### config.mk
export PLATFORM = asap7
export DESIGN_NAME = cdb_broadcaster_flat
export DESIGN_NICKNAME = d
export VERILOG_FILES = /design/src/rtl/cdb_broadcaster_if.sv /design/src/rtl/cdb_broadcaster.sv /design/src/flat_wrapper.sv
export SDC_FILE = /design/constraint.sdc
export NUM_CORES = 1
export LEC_CHECK = 0
export BUFFER_PORTS_ARGS = -buffer_cell BUFx2_ASAP7_75t_R
export CAP_MARGIN = 20
export CELL_PAD_IN_SITES_DETAIL_PLACEMENT = 0
export CELL_PAD_IN_SITES_GLOBAL_PLACEMENT = 1
export CORE_ASPECT_RATIO = 0.8
export CORE_MARGIN = 1
export CORE_UTILIZATION = 40
export CORNER = WC
export DETAILED_ROUTE_END_ITERATION = 10
export PLACE_DENSITY = 0.84
export SLEW_MARGIN = 10
export SYNTH_ARGS = -nofsm -noshare
export SYNTH_HDL_FRONTEND = slang
export SYNTH_SLANG_ARGS = --single-unit
### constraint.sdc
# times in ps, capacitances in fF
create_clock -name clock -period 468 [get_ports clock]
set_clock_uncertainty 15 [all_clocks]
set_input_delay 23.4 -clock clock [delete_from_list [all_inputs] [get_ports clock]]
set_output_delay 23.4 -clock clock [all_outputs]
set_load 0.5 [all_outputs]
### src/rtl/cdb_broadcaster_if.sv
// Result-bus bundle for the CDB broadcaster.
// The FU result inputs and the CDB broadcast outputs share this one interface.
interface cdb_broadcaster_if #(
  parameter int NUM_FU = 4,
  parameter int TAG_W  = 5,
  parameter int XLEN   = 32
);
  logic [NUM_FU-1:0]       fu_valid;
  logic [NUM_FU*TAG_W-1:0] fu_tag;
  logic [NUM_FU*XLEN-1:0]  fu_value;
  logic [NUM_FU-1:0]       fu_ready;
  logic                    cdb_valid;
  logic [TAG_W-1:0]        cdb_tag;
  logic [XLEN-1:0]         cdb_value;

  // master = functional units plus CDB consumers, slave = the broadcaster
  modport master (
    output fu_valid, fu_tag, fu_value,
    input  fu_ready, cdb_valid, cdb_tag, cdb_value
  );

  modport slave (
    input  fu_valid, fu_tag, fu_value,
    output fu_ready, cdb_valid, cdb_tag, cdb_value
  );
endinterface

### src/rtl/cdb_broadcaster.sv
// Common Data Bus transmit end: per-FU result FIFOs, a round-robin arbiter and a
// registered one-result-per-cycle broadcast. Tag 0 is reserved to mean "no broadcast".
module cdb_broadcaster #(
  parameter int NUM_FU    = 4,
  parameter int BUF_DEPTH = 2,
  parameter int TAG_W     = 5,
  parameter int XLEN      = 32
) (
  input  logic clock,
  input  logic reset,
  input  logic squash,
  cdb_broadcaster_if.slave bus
);
  localparam int PTR_W = $clog2(BUF_DEPTH);
  localparam int CNT_W = PTR_W + 1;
  localparam int RR_W  = $clog2(NUM_FU);

  typedef struct packed {
    logic [TAG_W-1:0] tag;
    logic [XLEN-1:0]  value;
  } result_t;

  result_t          mem    [NUM_FU][BUF_DEPTH];
  logic [CNT_W-1:0] count  [NUM_FU];
  logic [PTR_W-1:0] wr_ptr [NUM_FU];
  logic [PTR_W-1:0] rd_ptr [NUM_FU];

  logic [RR_W-1:0]   rr_ptr;
  logic [NUM_FU-1:0] ready;
  logic [NUM_FU-1:0] push;
  logic [NUM_FU-1:0] pop;
  logic              grant_valid;
  logic [RR_W-1:0]   grant;
  logic [RR_W:0]     scan_sum;
  logic [RR_W-1:0]   scan_idx;
  result_t           head;

  logic              cdb_valid_q;
  logic [TAG_W-1:0]  cdb_tag_q;
  logic [XLEN-1:0]   cdb_value_q;

  // Ready comes only from registered occupancy, so a full FIFO stays closed even
  // while its head is being broadcast. A tag-0 result handshakes but is dropped.
  always_comb begin
    ready = '0;
    push  = '0;
    for (int i = 0; i < NUM_FU; i++) begin
      ready[i] = (count[i] != CNT_W'(BUF_DEPTH)) && !squash && !reset;
      push[i]  = bus.fu_valid[i] && ready[i] && (bus.fu_tag[i*TAG_W +: TAG_W] != '0);
    end
  end

  assign bus.fu_ready = ready;

  // NOTE: scan_sum/scan_idx are reused each iteration, which is only correct with
  // blocking assignments; every output of this block is defaulted first so no latch forms.
  always_comb begin
    grant_valid = 1'b0;
    grant       = '0;
    scan_sum    = '0;
    scan_idx    = '0;
    pop         = '0;
    for (int k = 0; k < NUM_FU; k++) begin
      scan_sum = {1'b0, rr_ptr} + (RR_W+1)'(k);
      if (scan_sum >= (RR_W+1)'(NUM_FU))
        scan_sum = scan_sum - (RR_W+1)'(NUM_FU);
      scan_idx = scan_sum[RR_W-1:0];
      if (!grant_valid && (count[scan_idx] != '0)) begin
        grant_valid = 1'b1;
        grant       = scan_idx;
      end
    end
    if (grant_valid && !squash)
      pop[grant] = 1'b1;
  end

  assign head = mem[grant][rd_ptr[grant]];

  always_ff @(posedge clock or posedge reset) begin
    if (reset) begin
      for (int i = 0; i < NUM_FU; i++) begin
        count[i]  <= '0;
        wr_ptr[i] <= '0;
        rd_ptr[i] <= '0;
      end
    end else if (squash) begin
      for (int i = 0; i < NUM_FU; i++) begin
        count[i]  <= '0;
        wr_ptr[i] <= '0;
        rd_ptr[i] <= '0;
      end
    end else begin
      for (int i = 0; i < NUM_FU; i++) begin
        if (push[i]) wr_ptr[i] <= wr_ptr[i] + 1'b1;
        if (pop[i])  rd_ptr[i] <= rd_ptr[i] + 1'b1;
        case ({push[i], pop[i]})
          2'b10:   count[i] <= count[i] + 1'b1;
          2'b01:   count[i] <= count[i] - 1'b1;
          default: count[i] <= count[i];
        endcase
      end
    end
  end

  // NOTE: FIFO storage has no reset; validity is carried entirely by count/pointers,
  // and leaving the array unreset lets it map onto plain flops or RAM without a clear path.
  always_ff @(posedge clock) begin
    for (int i = 0; i < NUM_FU; i++) begin
      if (push[i])
        mem[i][wr_ptr[i]] <= '{tag: bus.fu_tag[i*TAG_W +: TAG_W],
                               value: bus.fu_value[i*XLEN +: XLEN]};
    end
  end

  // Broadcast register: exactly one cycle per winner, zeros when idle or squashed.
  always_ff @(posedge clock or posedge reset) begin
    if (reset) begin
      rr_ptr      <= '0;
      cdb_valid_q <= 1'b0;
      cdb_tag_q   <= '0;
      cdb_value_q <= '0;
    end else if (squash || !grant_valid) begin
      cdb_valid_q <= 1'b0;
      cdb_tag_q   <= '0;
      cdb_value_q <= '0;
    end else begin
      cdb_valid_q <= 1'b1;
      cdb_tag_q   <= head.tag;
      cdb_value_q <= head.value;
      rr_ptr      <= (grant == RR_W'(NUM_FU-1)) ? '0 : grant + 1'b1;
    end
  end

  assign bus.cdb_valid = cdb_valid_q;
  assign bus.cdb_tag   = cdb_tag_q;
  assign bus.cdb_value = cdb_value_q;
endmodule
### src/flat_wrapper.sv
// flat-port wrapper written by rule: the top's interface ports become plain ports
module cdb_broadcaster_flat 
#(
  parameter int NUM_FU    = 4,
  parameter int BUF_DEPTH = 2,
  parameter int TAG_W     = 5,
  parameter int XLEN      = 32
)
  (clock, reset, squash, bus_fu_valid, bus_fu_tag, bus_fu_value, bus_fu_ready, bus_cdb_valid, bus_cdb_tag, bus_cdb_value);
  cdb_broadcaster_if #(.NUM_FU(NUM_FU), .TAG_W(TAG_W), .XLEN(XLEN)) bus_i ();
  input  logic clock;
  input  logic reset;
  input  logic squash;
  input wire logic [$bits(bus_i.fu_valid)-1:0] bus_fu_valid;
  input wire logic [$bits(bus_i.fu_tag)-1:0] bus_fu_tag;
  input wire logic [$bits(bus_i.fu_value)-1:0] bus_fu_value;
  output wire logic [$bits(bus_i.fu_ready)-1:0] bus_fu_ready;
  output wire logic [$bits(bus_i.cdb_valid)-1:0] bus_cdb_valid;
  output wire logic [$bits(bus_i.cdb_tag)-1:0] bus_cdb_tag;
  output wire logic [$bits(bus_i.cdb_value)-1:0] bus_cdb_value;
  assign bus_i.fu_valid = bus_fu_valid;
  assign bus_i.fu_tag = bus_fu_tag;
  assign bus_i.fu_value = bus_fu_value;
  assign bus_fu_ready = bus_i.fu_ready;
  assign bus_cdb_valid = bus_i.cdb_valid;
  assign bus_cdb_tag = bus_i.cdb_tag;
  assign bus_cdb_value = bus_i.cdb_value;
  cdb_broadcaster #(.NUM_FU(NUM_FU), .BUF_DEPTH(BUF_DEPTH), .TAG_W(TAG_W), .XLEN(XLEN)) u_core (.clock(clock), .reset(reset), .squash(squash), .bus(bus_i));
endmodule
# ---- Yosys cells after proc, flatten, opt, wreduce, memory -nomap -nowiden
# Memories as Yosys holds them, arrays and structs flattened.
# Index checks and enable logic that the tools add are counted.
dict set report word_totals {
  ff_bits 56
  mem_bits_rw 296
  inputBits 155
  out_inout_bits 42
  word_cells 204
  n_memories 1
}
dict set report classes {
  n_addsub 24
  magnitude_cmp 20
  n_eq_ne 13
  n_mux 68
  bitwise 10
  n_reduce_logical 52
}
# name depth width rd rd_ports_with_merged_regs wr line_no
set memory_table {}
lappend memory_table {u_core.mem 4 74 1 0 4 cdb_broadcaster.sv:23} ;# result_t mem [NUM_FU][BUF_DEPTH];
# cell n
set op_table {}
lappend op_table {{$mux W74} 4}
lappend op_table {{$mux W37} 7}
lappend op_table {{$demux W37 S1} 4}
lappend op_table {{$mux W2} 17}
lappend op_table {{$mux W32} 1}
lappend op_table {{$logic_and A1 B1 Y1} 25}
lappend op_table {{$ge A3 B3 Y1 const B} 8}
lappend op_table {{$reduce_bool A2 Y1} 12}
lappend op_table {{$mux W1} 20}
lappend op_table {{$reduce_bool A5 Y1} 4}
lappend op_table {{$bmux W2 S2} 4}
lappend op_table {{$pmux W2 S2} 4}
lappend op_table {{$sub A2 B1 Y2 const B} 8}
lappend op_table {{$not A2 Y3} 5}
lappend op_table {{$mux W4} 3}
lappend op_table {{$reduce_bool A3 Y1} 4}
lappend op_table {{$add A2 B1 Y2 const B} 5}
lappend op_table {{$eq A2 B2 Y1 const B} 5}
lappend op_table {{$ge A2 B2 Y1 const B} 5}
lappend op_table {{$not A1 Y2} 5}
lappend op_table {{$add A1 B1 Y1 const B} 8}
lappend op_table {{$eq A2 B1 Y1 const B} 4}
lappend op_table {{$lt A2 B1 Y1 const B} 4}
lappend op_table {{$mux W8} 1}
lappend op_table {{11 further kinds} 20}

# ---- Depth between registers and ports, before layout
# Gate-level depths: netlist (run 1).
dict set report logic_depth {
  word_depth 26
  mapped_depth 9
  depth_no_buf 7
}

# ---- Worst setup path after synthesis (run 1)
# No wires, ideal clock.
dict set report synth_path {
  path_type {reg2reg}
  start {register u_core.count[7] (netlist bit)}
  end {register u_core.count[7] (netlist bit)}
  setup_time_ps 36.1
  t_arrival_ps 469.6
  t_required_ps 416.9
  setup_slack_ps -52.7
  stages_incl_launch_ff 9
  n_path_buf 2
  period_less_slack_ps 520.7
  cell_sequence {DFFASRHQNx1 > AND2x2 > OR4x2 > NAND3x2 > BUFx6f > BUFx6f > AND3x1 > AND3x1 > AO221x1}
}
dict set report synth_between {
  elab_chain_cells 22
  word_cells_on_any_way 49
  classes_between {add/sub (2); order compare (2); eq/ne (3); mux (25); reduce/logical (17)}
}
# element line_no
set synth_lines {}
lappend synth_lines {{start, declared} cdb_broadcaster.sv:24} ;# logic [CNT_W-1:0] count [NUM_FU];
lappend synth_lines {{start signal, assigned by index} cdb_broadcaster.sv:97} ;# 2'b10: count[i] <= count[i] + 1'b1;
lappend synth_lines {{start signal, assigned by index} cdb_broadcaster.sv:98} ;# 2'b01: count[i] <= count[i] - 1'b1;
lappend synth_lines {{start signal, assigned by index} cdb_broadcaster.sv:99} ;# default: count[i] <= count[i];
lappend synth_lines {{$bmux W2 S2} cdb_broadcaster.sv:68} ;# if (!grant_valid && (count[scan_idx] != '0)) begin
lappend synth_lines {{$mux W2 (implied by the code) (2 in series)} cdb_broadcaster.sv:68}
lappend synth_lines {{$reduce_bool A2 Y1} cdb_broadcaster.sv:68}
lappend synth_lines {{$mux W1} cdb_broadcaster.sv:68}
lappend synth_lines {{$logic_not A1 Y1} cdb_broadcaster.sv:68}
lappend synth_lines {{$logic_and A1 B1 Y1} cdb_broadcaster.sv:68}
lappend synth_lines {{$mux W1} cdb_broadcaster.sv:68}
lappend synth_lines {{$logic_not A1 Y1} cdb_broadcaster.sv:68}
lappend synth_lines {{[5 not listed]} --}
lappend synth_lines {{$lt A2 B3 Y1 (implied by the code) or $ge A2 B1 Y1 (tied branches)} cdb_broadcaster.sv:74} ;# pop[grant] = 1'b1;
lappend synth_lines {{$logic_and A1 B1 Y1 (implied by the code)} cdb_broadcaster.sv:74}
lappend synth_lines {{$mux W1 (implied by the code)} cdb_broadcaster.sv:74}
lappend synth_lines {{$demux W1 S2} cdb_broadcaster.sv:74}
lappend synth_lines {{$mux W4} cdb_broadcaster.sv:73} ;# if (grant_valid && !squash)
lappend synth_lines {{$eq A2 B1 Y1 or $eq A2 B2 Y1 (tied branches)} cdb_broadcaster.sv:96} ;# case ({push[i], pop[i]})
lappend synth_lines {{$pmux W2 S2} cdb_broadcaster.sv:96}
lappend synth_lines {{$mux W8} cdb_broadcaster.sv:86} ;# end else if (squash) begin
# Parallel ways exist; a longest one is shown, timed or not. The select of a mux whose other input is x is not followed.
# A chain may end at the register's enable or synchronous reset.

# ---- Worst setup path in the final report (run 1)
dict set report layout_path {
  start {register u_core.count[7] (netlist bit)}
  end {register u_core.cdb_value_q[16], in the netlist u_core.bus.cdb_value[16]}
}
dict set report layout_between {
  elab_chain_cells 23
  word_cells_on_any_way 42
  classes_between {mux (27); bitwise (2); reduce/logical (12); memory (1)}
}
# element line_no
set layout_lines {}
lappend layout_lines {{$bmux W2 S2} cdb_broadcaster.sv:68}
lappend layout_lines {{$mux W2 (implied by the code) (2 in series)} cdb_broadcaster.sv:68}
lappend layout_lines {{$reduce_bool A2 Y1} cdb_broadcaster.sv:68}
lappend layout_lines {{$mux W1} cdb_broadcaster.sv:68}
lappend layout_lines {{$logic_not A1 Y1} cdb_broadcaster.sv:68}
lappend layout_lines {{$logic_and A1 B1 Y1} cdb_broadcaster.sv:68}
lappend layout_lines {{$mux W1} cdb_broadcaster.sv:68}
lappend layout_lines {{$logic_not A1 Y1} cdb_broadcaster.sv:68}
lappend layout_lines {{[3 not listed]} --}
lappend layout_lines {{$logic_and A1 B1 Y1} cdb_broadcaster.sv:68}
lappend layout_lines {{$mux W2} cdb_broadcaster.sv:68}
lappend layout_lines {{$not A2 Y3 (implied by the code)} cdb_broadcaster.sv:77} ;# assign head = mem[grant][rd_ptr[grant]];
lappend layout_lines {{$bmux W1 S2} cdb_broadcaster.sv:77}
lappend layout_lines {{$mux W1 (implied by the code) (2 in series)} cdb_broadcaster.sv:77}
lappend layout_lines {{$not A1 Y2 (implied by the code)} cdb_broadcaster.sv:77}
lappend layout_lines {{$mux W37 (implied by the code) (3 in series)} cdb_broadcaster.sv:77}
lappend layout_lines {{$mux W32 (*)} cdb_broadcaster.sv:122} ;# end else if (squash || !grant_valid) begin
lappend layout_lines {{end signal, assigned} cdb_broadcaster.sv:129} ;# cdb_value_q <= head.value;
lappend layout_lines {{end, declared} cdb_broadcaster.sv:40} ;# logic [XLEN-1:0] cdb_value_q;
# Mark *: on every way between the ends. The rest lies on a longest branch, timed or not. The select of a mux whose other input is x is not followed.

==> flow_summary.toml, run 1 <==
[sta]
hold_viol_final = 0
finalSetupViolations = 126
rsz0062_at_grt = "true"
max_freq_ghz = 1.87
fin_crit_ps = 535
worst_pin_slew_ps = 163
slew_viol_final = 0
slew-limit-headroom = 0.489
setup_ws_ps = -67.3
finalCritPeriodShare = 1.14

[outcome]
violations = "negative setup slack"
outcome = "finished with violations"

[placed_design]
place_area_um2 = 262
routabilityCongestion = 0.585
dp.final_hpwl_mm = 4.13
io_buffers = 196
pre_cts_ws_ps = -64.3
dp.cells = 2097

[global_route]
grt_pass1_wl_mm = 9.58
grt_usage = 0.106
grt_max_degree = 56
overflow = 0
grt_pass1_vias = 18167

[final_layout]
fillerInstances = 2726
syn_to_final_growth_pct = 39.2
final_common_cell = "BUFx2"
num-nets-final = 2736
final_cell_mix = "831 x BUFx2, 300 x AO21x1, 296 x DFFHQNx1"
final_design_area_no_fill_um2 = 333
drive_gt1_frac = 0.456
n_antenna_cell = 0
fin_util = 0.565
finalNonFillerCells = 2795

[die]
die_area_um2 = 701
die_w_um = 29.4
io_pins = 197
start_util = 0.406
core_um2 = 590
rows = 80
dieHeight_um = 23.9

[power]
p_seq_frac = 0.309
netSwitchingPower_mw = 1.75
p_int_mw = 2.98
ir_worst_vdd_mv = 6.65
p_sw_frac = 0.369
p_comb_frac = 0.576
cellPowerDensity_nw_per_um2 = 14200
leakage_nw = 4150
p_clk_frac = 0.116

[logic_synthesis]
synth_ff_type = "DFFHQNx1"
avgSynthCellArea_um2 = 0.141
async_flop_share = 0.159
netlist_instances = 1694
post_synth_num_cell_types = 29
yosysTopAreaCell = "DFFHQNx1"
synthTopCellsByArea = "DFFHQNx1 36%, NOR2x1 12%, AO21x1 11%"
netlist.area_leader.share = 0.360
syn_area_um2 = 239
ys_seq_area_frac = 0.449
synth-seq-cells = 352
ys_warn_count = 1

[run]
max-cap-violations = 0

[clock_tree]
clkTransAtPathRegs_ps = 24
cts_inserted_buffers = 21
cts_tree = "built"
numClockSinks = 352
root_buffer = "BUFx8"
clk_latency_ps = 129
h-tree-depth = 1
cts_buffer_depth = 3

[worst_setup_path]
start_kind = "register"
path_delay_family = "simple AND/OR/NAND/NOR gates"
cpMaxStageDelayCell = "DFFASRHQNx1"
slowest_delay_ps = 92
cp.arrival_ps = 606
crit_chain = "AND2x2 -> OR4x2 -> AND3x4 -> BUFx10 -> AND3x1 -> OR4x1 -> AOI211x1"
crit_type = "reg -> reg"
critPathMaxFanout = 34
worstSetupEndpointType = "register"
worstPathRequired_ps = 539
worst-path-buf-inv = 1

[route]
num_vias = 20430
vias_per_cell = 7.31
wl_per_cell_um = 2.52
post-route-drc-count = 0
drtIter0Drc = 479
dr.pass1.iters = 4
ant_nets = 0
wl_mm = 7.05

[min_path]
min_path_type = "in -> reg"
==> per-stage QoR <==
stage | hold WS, ps | setup TNS, ps | total power, mW
global placement | 48.5 | -4897 | 3.79
detailed placement | 48.9 | -5757 | 3.82
floorplan | 21.1 | -1975 | 3.46
global route | 5.35 | -6586 | 4.86
CTS | -85.6 | -2332 | 4.58
finish | 8.44 | -4781 | 4.73
==> synthesized netlist by cell type (4+ instances only) <==
| library cell | count |
|---|---|
| NOR2x1 | 317 |
| AO21x1 | 302 |
| DFFHQNx1 | 296 |
| AND3x1 | 161 |
| AND4x1 | 118 |
| BUFx2 | 101 |
| AO211x2 | 76 |
| INVx1 | 58 |
| BUFx3 | 56 |
| DFFASRHQNx1 | 56 |
| AOI211x1 | 37 |
| OR4x1 | 37 |
| AND2x2 | 21 |
| OA21x2 | 11 |
| AO221x1 | 10 |
| NAND2x1 | 7 |
| OR3x1 | 7 |
| BUFx6f | 4 |
| OR5x1 | 4 |
| XNOR2x2 | 4 |
==> layer usage <==
| layer | wire length (um) | GRT usage | part of all wire | vias to the layer above |
|---|---|---|---|---|
| M1 | - | - | - | 7657 |
| M2 | 2530 | 0.249 | 0.36 | 11055 |
| M3 | 3450 | 0.220 | 0.49 | 1526 |
| M4 | 823 | 0.0233 | 0.12 | 192 |
| M5 | 251 | 0.0240 | 0.036 | 0 |
| M6 | 0 | 0 | 0 | 0 |
| M7 | 0 | 0 | 0 | - |
==> layout make-up <==
class                   instances  area, um2  share of cell area
inverters                      59       2.67             0.00800
repair buffers                968       85.1               0.255
clock buffers                  32       8.54              0.0256
well taps                     201       5.86              0.0176
clock inverters                 4      0.292            0.000875
flip-flops and latches        352        108               0.323
multi-input cells            1123        121               0.363
tie cells                      56       2.45             0.00735
==> what timing repair did <==
item / 4_1_cts / 5_1_grt
pin swaps: 34 / 37
resized for setup: 99 / 166
setup endpoints to repair: 242 / 259
hold buffers: 432 / 167
gates cloned: 9 / 25
hold endpoints to repair: 337 / 128
setup buffers: 12 / 24
==> worst paths after layout <==
check | from | to | slack [ps] | cells past startpoint
hold / removal | bus_fu_valid[1] | u_core.wr_ptr[2]$_DFFE_PP0P_ | 8 | 5
setup reg to reg | u_core.count[7]$_DFFE_PP0P_ | u_core.bus.cdb_value[16]$_DFF_PP0_ | -67 | 7
hold reg to reg | u_core.mem[1][26]$_DFFE_PP_ | u_core.mem[1][26]$_DFFE_PP_ | 90 | 2
min in group asynchronous | reset | u_core.bus.cdb_tag[2]$_DFF_PP0_ | 11 | 6
max in group asynchronous | reset | u_core.bus.cdb_value[22]$_DFF_PP0_ | 377 | 6
setup / recovery | u_core.count[7]$_DFFE_PP0P_ | u_core.bus.cdb_value[16]$_DFF_PP0_ | -67 | 7
==> logic make-up after synthesis <==
group	synth area share
AO/OA/AOI/OAI	0.224
XOR/XNOR	0.00414
buffers and inverters	0.0645
flip-flops	0.449
other	0.000183
AND/OR/NAND/NOR	0.258
==> power by group through the flow <==
stage,sequential (mW),combinational [mW],clock [mW]
after global routing,1.47,2.82,0.570
after floorplan,1.43,2.03,0
after detailed placement,1.46,2.36,0
final,1.46,2.72,0.547
after global placement,1.46,2.33,0
after CTS,1.44,2.59,0.548
==> flip-flops by register name (all words and copies together), names as in the netlist <==
register,cells
u_core.bus.cdb_tag,5
u_core.count,8
u_core.bus.cdb_valid,1
u_core.wr_ptr,4
u_core.rr_ptr,2
u_core.bus.cdb_value,32
u_core.mem,296
u_core.rd_ptr,4
==> worst min-delay path, cell delays in order <==
cell and delay, ps:
BUFx2 20, AND3x4 39, BUFx2 39, NOR2x1 17, OA21x2 35
(Power assumes the default switching activity.)
==> inputs of run 2 (changes only) <==
--- a/config.mk
+++ b/config.mk
@@ -14,7 +14,7 @@
 export CORE_UTILIZATION = 40
 export CORNER = WC
 export DETAILED_ROUTE_END_ITERATION = 10
-export PLACE_DENSITY = 0.84
+export PLACE_DENSITY = 0.85
 export SLEW_MARGIN = 10
 export SYNTH_ARGS = -nofsm -noshare
 export SYNTH_HDL_FRONTEND = slang
==> run 2 against run 1 <==
- the run still ends with negative setup slack unresolved
- via count is 1.7% lower
- maximum frequency is 2.1% higher
- clock power up 4.0%
- largest power group unchanged
==> flow_summary.toml, run 2 (same netlist as run 1, synthesis figures left out) <==
[outcome]
outcome = "finished with violations"
violations = "negative setup slack"

[clock_tree]
cts_inserted_buffers = 20
clk_latency_ps = 132
root_buffer = "BUFx8"
cts_buffer_depth = 3
h-tree-depth = 1
clkTransAtPathRegs_ps = 26
numClockSinks = 352
cts_tree = "built"

[final_layout]
final_cell_mix = "846 x BUFx2, 300 x AO21x1, 296 x DFFHQNx1"
fin_util = 0.552
largest_reg_flops = 296
fillerInstances = 2776
num-nets-final = 2721
final_design_area_no_fill_um2 = 326
drive_gt1_frac = 0.444
syn_to_final_growth_pct = 36.0
final_common_cell = "BUFx2"
n_antenna_cell = 0

[sta]
hold_viol_final = 0
rsz0062_at_grt = "true"
hold_ws_ps = 6.98
slew-limit-headroom = 0.548
worst_pin_slew_ps = 145
fin_crit_ps = 524
finalSetupViolations = 50
max_freq_ghz = 1.91
slew_viol_final = 0
setup_ws_ps = -56.1
tns_ps = -2370
finalCritPeriodShare = 1.12

[global_route]
grtUsagem2 = 0.248
grt_max_degree = 47
grt_pass1_vias = 18200
grt_usage = 0.106
grt_use_m4 = 0.0204
grt_pass1_wl_mm = 9.60
grtUsagem3 = 0.229
grt-busiest-layer = "M2"
overflow = 0

[route]
wl_mm = 6.57
ant_nets = 0
post-route-drc-count = 0
num_vias = 20077
wl_per_cell_um = 2.36
dr.pass1.iters = 6
wl_m4_um = 685
dr_wl_m3_mm = 3.30
vias_per_cell = 7.22
drtIter0Drc = 492
wl_m2_mm = 2.40

[power]
ir_worst_vdd_mv = 9.13
leakage_nw = 3840
cellPowerDensity_nw_per_um2 = 14400

[placed_design]
dp.final_hpwl_mm = 4.26
routabilityCongestion = 0.583
pre_cts_ws_ps = -43.5
io_buffers = 196
place_area_um2 = 266

[worst_setup_path]
worstPathRequired_ps = 538
crit_type = "reg -> reg"
cp.arrival_ps = 594
slowest_delay_ps = 95
cpMaxStageDelayCell = "DFFASRHQNx1"
critPathMaxFanout = 8
path_delay_family = "simple AND/OR/NAND/NOR gates"
worst-path-buf-inv = 1
start_kind = "register"
crit_chain = "AND2x2 -> OR4x2 -> NAND3x2 -> AO211x2 -> NAND2x2 -> BUFx6f -> AOI211x1"
worstSetupEndpointType = "register"

[die]
start_util = 0.406
dieHeight_um = 23.9
rows = 80
core_um2 = 590
io_pins = 197
die_area_um2 = 701
die_w_um = 29.4

[min_path]
min_path_type = "in -> async"

[run]
max-cap-violations = 0
## run 2: cell types whose count changed in the layout (fill, tap and decap cells not counted), sizes merged
| cell | change |
|---|---|
| CKINVDC | +1 |
| INV | -1 |
| BUF | -12 |
| AND2 | -2 |
## run 2: worst paths after layout
check                                       startpoint                            endpoint  slack, ps  cells after the start
setup / recovery           u_core.count[7]$_DFFE_PP0P_   u_core.bus.cdb_value[9]$_DFF_PP0_        -56                      7
hold / removal                                   reset         u_core.count[3]$_DFFE_PP0P_          7                      6
setup reg to reg           u_core.count[7]$_DFFE_PP0P_   u_core.bus.cdb_value[9]$_DFF_PP0_        -56                      7
hold reg to reg            u_core.mem[2][16]$_DFFE_PP_         u_core.mem[2][16]$_DFFE_PP_         89                      2
max in group asynchronous                        reset  u_core.bus.cdb_value[13]$_DFF_PP0_        378                      6
min in group clock                              squash        u_core.rd_ptr[0]$_DFFE_PP0P_         11                      5
## run 2: where the power goes
| part | internal, mW | leakage [nW] | total (mW) | switching [mW] |
|---|---|---|---|---|
| registers | 1.22 | 1040 | 1.45 | 0.227 |
| clock network | 0.321 | 199 | 0.569 | 0.248 |
| logic | 1.42 | 2600 | 2.66 | 1.24 |
| total | 2.96 | 3840 | 4.68 | 1.72 |
## run 2: layout make-up
cell class              count  area, um2  share of cell area
clock buffers              32       8.95              0.0275
well taps                 201       5.86              0.0180
repair buffers            956       78.8               0.242
inverters                  59       2.65             0.00815
tie cells                  56       2.45             0.00752
multi-input cells        1121        119               0.365
clock inverters             4      0.583             0.00179
flip-flops and latches    352        108               0.330
## run 2: stage by stage
stage               instances  power (mW)
floorplan                1749        3.46
global placement         2127        3.88
detailed placement       2127        3.91
CTS                      2608        4.60
global route             2781        4.82
finish                   2781        4.68
## run 2: tightest hold or removal path: cells and delay by family
family / cells / cell delay (ps)
buffers and inverters: 6 / 167
## run 2: timing repair
item,in CTS,in global routing
cloned,3,2
resized for setup,70,35
hold buffers,436,164
setup buffers,6,9
pin swaps,25,9
endpoints found under the setup margin,237,230
endpoints found under the hold margin,338,129
## run 2: per-layer routing
layer,share of wire,vias up
M7,0,-
M6,0,2
M5,0.028,2
M4,0.10,184
M3,0.50,1393
M2,0.37,10870
M1,-,7626
==> inputs of run 3 (changes only) <==
--- a/config.mk
+++ b/config.mk
@@ -9,7 +9,6 @@
 export CAP_MARGIN = 20
 export CELL_PAD_IN_SITES_DETAIL_PLACEMENT = 0
 export CELL_PAD_IN_SITES_GLOBAL_PLACEMENT = 1
-export CORE_ASPECT_RATIO = 0.8
 export CORE_MARGIN = 1
 export CORE_UTILIZATION = 40
 export CORNER = WC
==> constraint.sdc (replaced) <==
# times in ps, capacitances in fF
create_clock -name clock -period 468 [get_ports clock]
set_clock_uncertainty 15 [all_clocks]
set_input_delay 23.4 -clock clock [delete_from_list [all_inputs] [get_ports clock]]
set_output_delay 23.4 -clock clock [all_outputs]
set_load 1 [all_outputs]
==> run 3 against run 2 <==
- the run still ends with negative setup slack unresolved
- non-clock buffer count up 10
- first-iteration DRC count up 4.3%
- worst setup slack worse by 7.6 ps
==> flow_summary.toml, run 3 (same netlist as run 1, synthesis figures left out) <==
[sta]
rsz0062_at_grt = "true"
setup_ws_ps = -63.7
slew_viol_final = 0
max_freq_ghz = 1.88
finalCritPeriodShare = 1.14
tns_ps = -2724
slew-limit-headroom = 0.361
fin_crit_ps = 532
hold_viol_final = 0
finalSetupViolations = 51
worst_pin_slew_ps = 205

[power]
cellPowerDensity_nw_per_um2 = 14400
finalPower_mw = 4.70
ir_worst_vdd_mv = 8.82
leakage_nw = 3950

[clock_tree]
clkTransAtPathRegs_ps = 27
h-tree-depth = 1
clk_latency_ps = 131
root_buffer = "BUFx8"
numClockSinks = 352
cts_inserted_buffers = 21
cts_buffer_depth = 3
cts_tree = "built"

[min_path]
min_path_type = "in -> async"

[final_layout]
n_antenna_cell = 0
seq_area_um2 = 108
final_design_area_no_fill_um2 = 327
multi_input_area_um2 = 118
fillerInstances = 2670
syn_to_final_growth_pct = 36.5
final_cell_mix = "842 x BUFx2, 313 x NOR2x1, 300 x AO21x1"
largest_reg_flops = 296
drive_gt1_frac = 0.440
finalNonFillerCells = 2771
num-nets-final = 2732
final_common_cell = "BUFx2"

[run]
max-cap-violations = 0

[die]
die_w_um = 26.5
dieHeight_um = 26.5
io_pins = 197
rows = 90
die_area_um2 = 701
core_um2 = 593
start_util = 0.404

[worst_setup_path]
critPathMaxFanout = 6
crit_type = "reg -> reg"
startpoint = "u_core.count[1]$_DFFE_PP0P_"
cp.arrival_ps = 602
worstPathRequired_ps = 538
timing.rr.start = "u_core.count[1]$_DFFE_PP0P_"
worstSetupEndpointType = "register"
start_kind = "register"

[placed_design]
dp.cells = 2101
pre_cts_ws_ps = -59.7
routabilityCongestion = 0.595
io_buffers = 196
dp.final_hpwl_mm = 4.25
place_area_um2 = 264

[global_route]
grt_usage = 0.105
grt_pass1_wl_mm = 9.56
grt_max_degree = 53
overflow = 0
grt_pass1_vias = 18089

[route]
vias_per_cell = 7.33
post-route-drc-count = 0
num_vias = 20301
drtIter0Drc = 513
ant_nets = 0
wl_mm = 6.84
dr.pass1.iters = 4
wl_per_cell_um = 2.47

[outcome]
violations = "negative setup slack"
outcome = "finished with violations"
run 3: cell count changes in the layout (fill, tap and decap cells not counted), sizes merged:
| cell | before | now |
|---|---|---|
| BUF | 988 | 997 |
| INV | 62 | 64 |
run 3: critical path, cell delays in order (launching register included):
cell and delay, ps:
DFFASRHQNx1 107, NAND2x1 39, OA222x2 81, NAND3x2 31
BUFx6f 38, BUFx12f 30, BUFx4f 31, AND3x1 25
OR4x1 60, AOI211x1 24
run 3: layout make-up:
cell class,instances,area share
Clock inverter,6,0.00254
Sequential cell,352,0.329
Timing Repair Buffer,966,0.251
Tie cell,56,0.00749
Clock buffer,31,0.0251
Inverter,59,0.00816
Tap cell,180,0.0161
Multi-Input combinational cell,1121,0.361
run 3: final timing paths:
path                                                      end  slack, ps  depth (start not counted)
setup / recovery              u_core.bus.cdb_tag[0]$_DFF_PP0_        -64                          9
hold / removal                    u_core.count[1]$_DFFE_PP0P_          7                          6
setup reg to reg              u_core.bus.cdb_tag[0]$_DFF_PP0_        -64                          9
hold reg to reg                   u_core.mem[1][23]$_DFFE_PP_         89                          2
max in group asynchronous  u_core.bus.cdb_value[12]$_DFF_PP0_        374                          6
min in group clock                u_core.count[0]$_DFFE_PP0P_          9                          5
run 3: per-layer routing:
metal  share of wire  up-vias  GRT usage  routed length [um]
M3              0.50     1519      0.226                3450
M7                 0        -          0                   0
M6                 0        0          0                   0
M1                 -     7648          -                   -
M4              0.11      204     0.0214                 746
M5             0.030        2     0.0167                 206
M2              0.36    10928      0.245                2430
run 3: report_power, final:
part           internal [mW]  switching, mW  leakage (nW)
Clock                  0.293          0.251           185
Sequential              1.22          0.223          1040
Combinational           1.44           1.26          2720
run 3: what timing repair did:
action	4_1_cts	5_1_grt
setup buffers	7	11
setup endpoints to repair	183	201
endpoints found under the hold margin	339	141
resized for setup	65	90
pin swaps	8	15
hold buffers	430	174
cloned	3	9
run 3: per-stage QoR:
stage	hold slack, ps	util
finish	7.26	0.551
global route	3.91	0.551
CTS	-86.5	0.519
detailed placement	48.8	0.444
global placement	48.7	0.444
floorplan	21.1	-
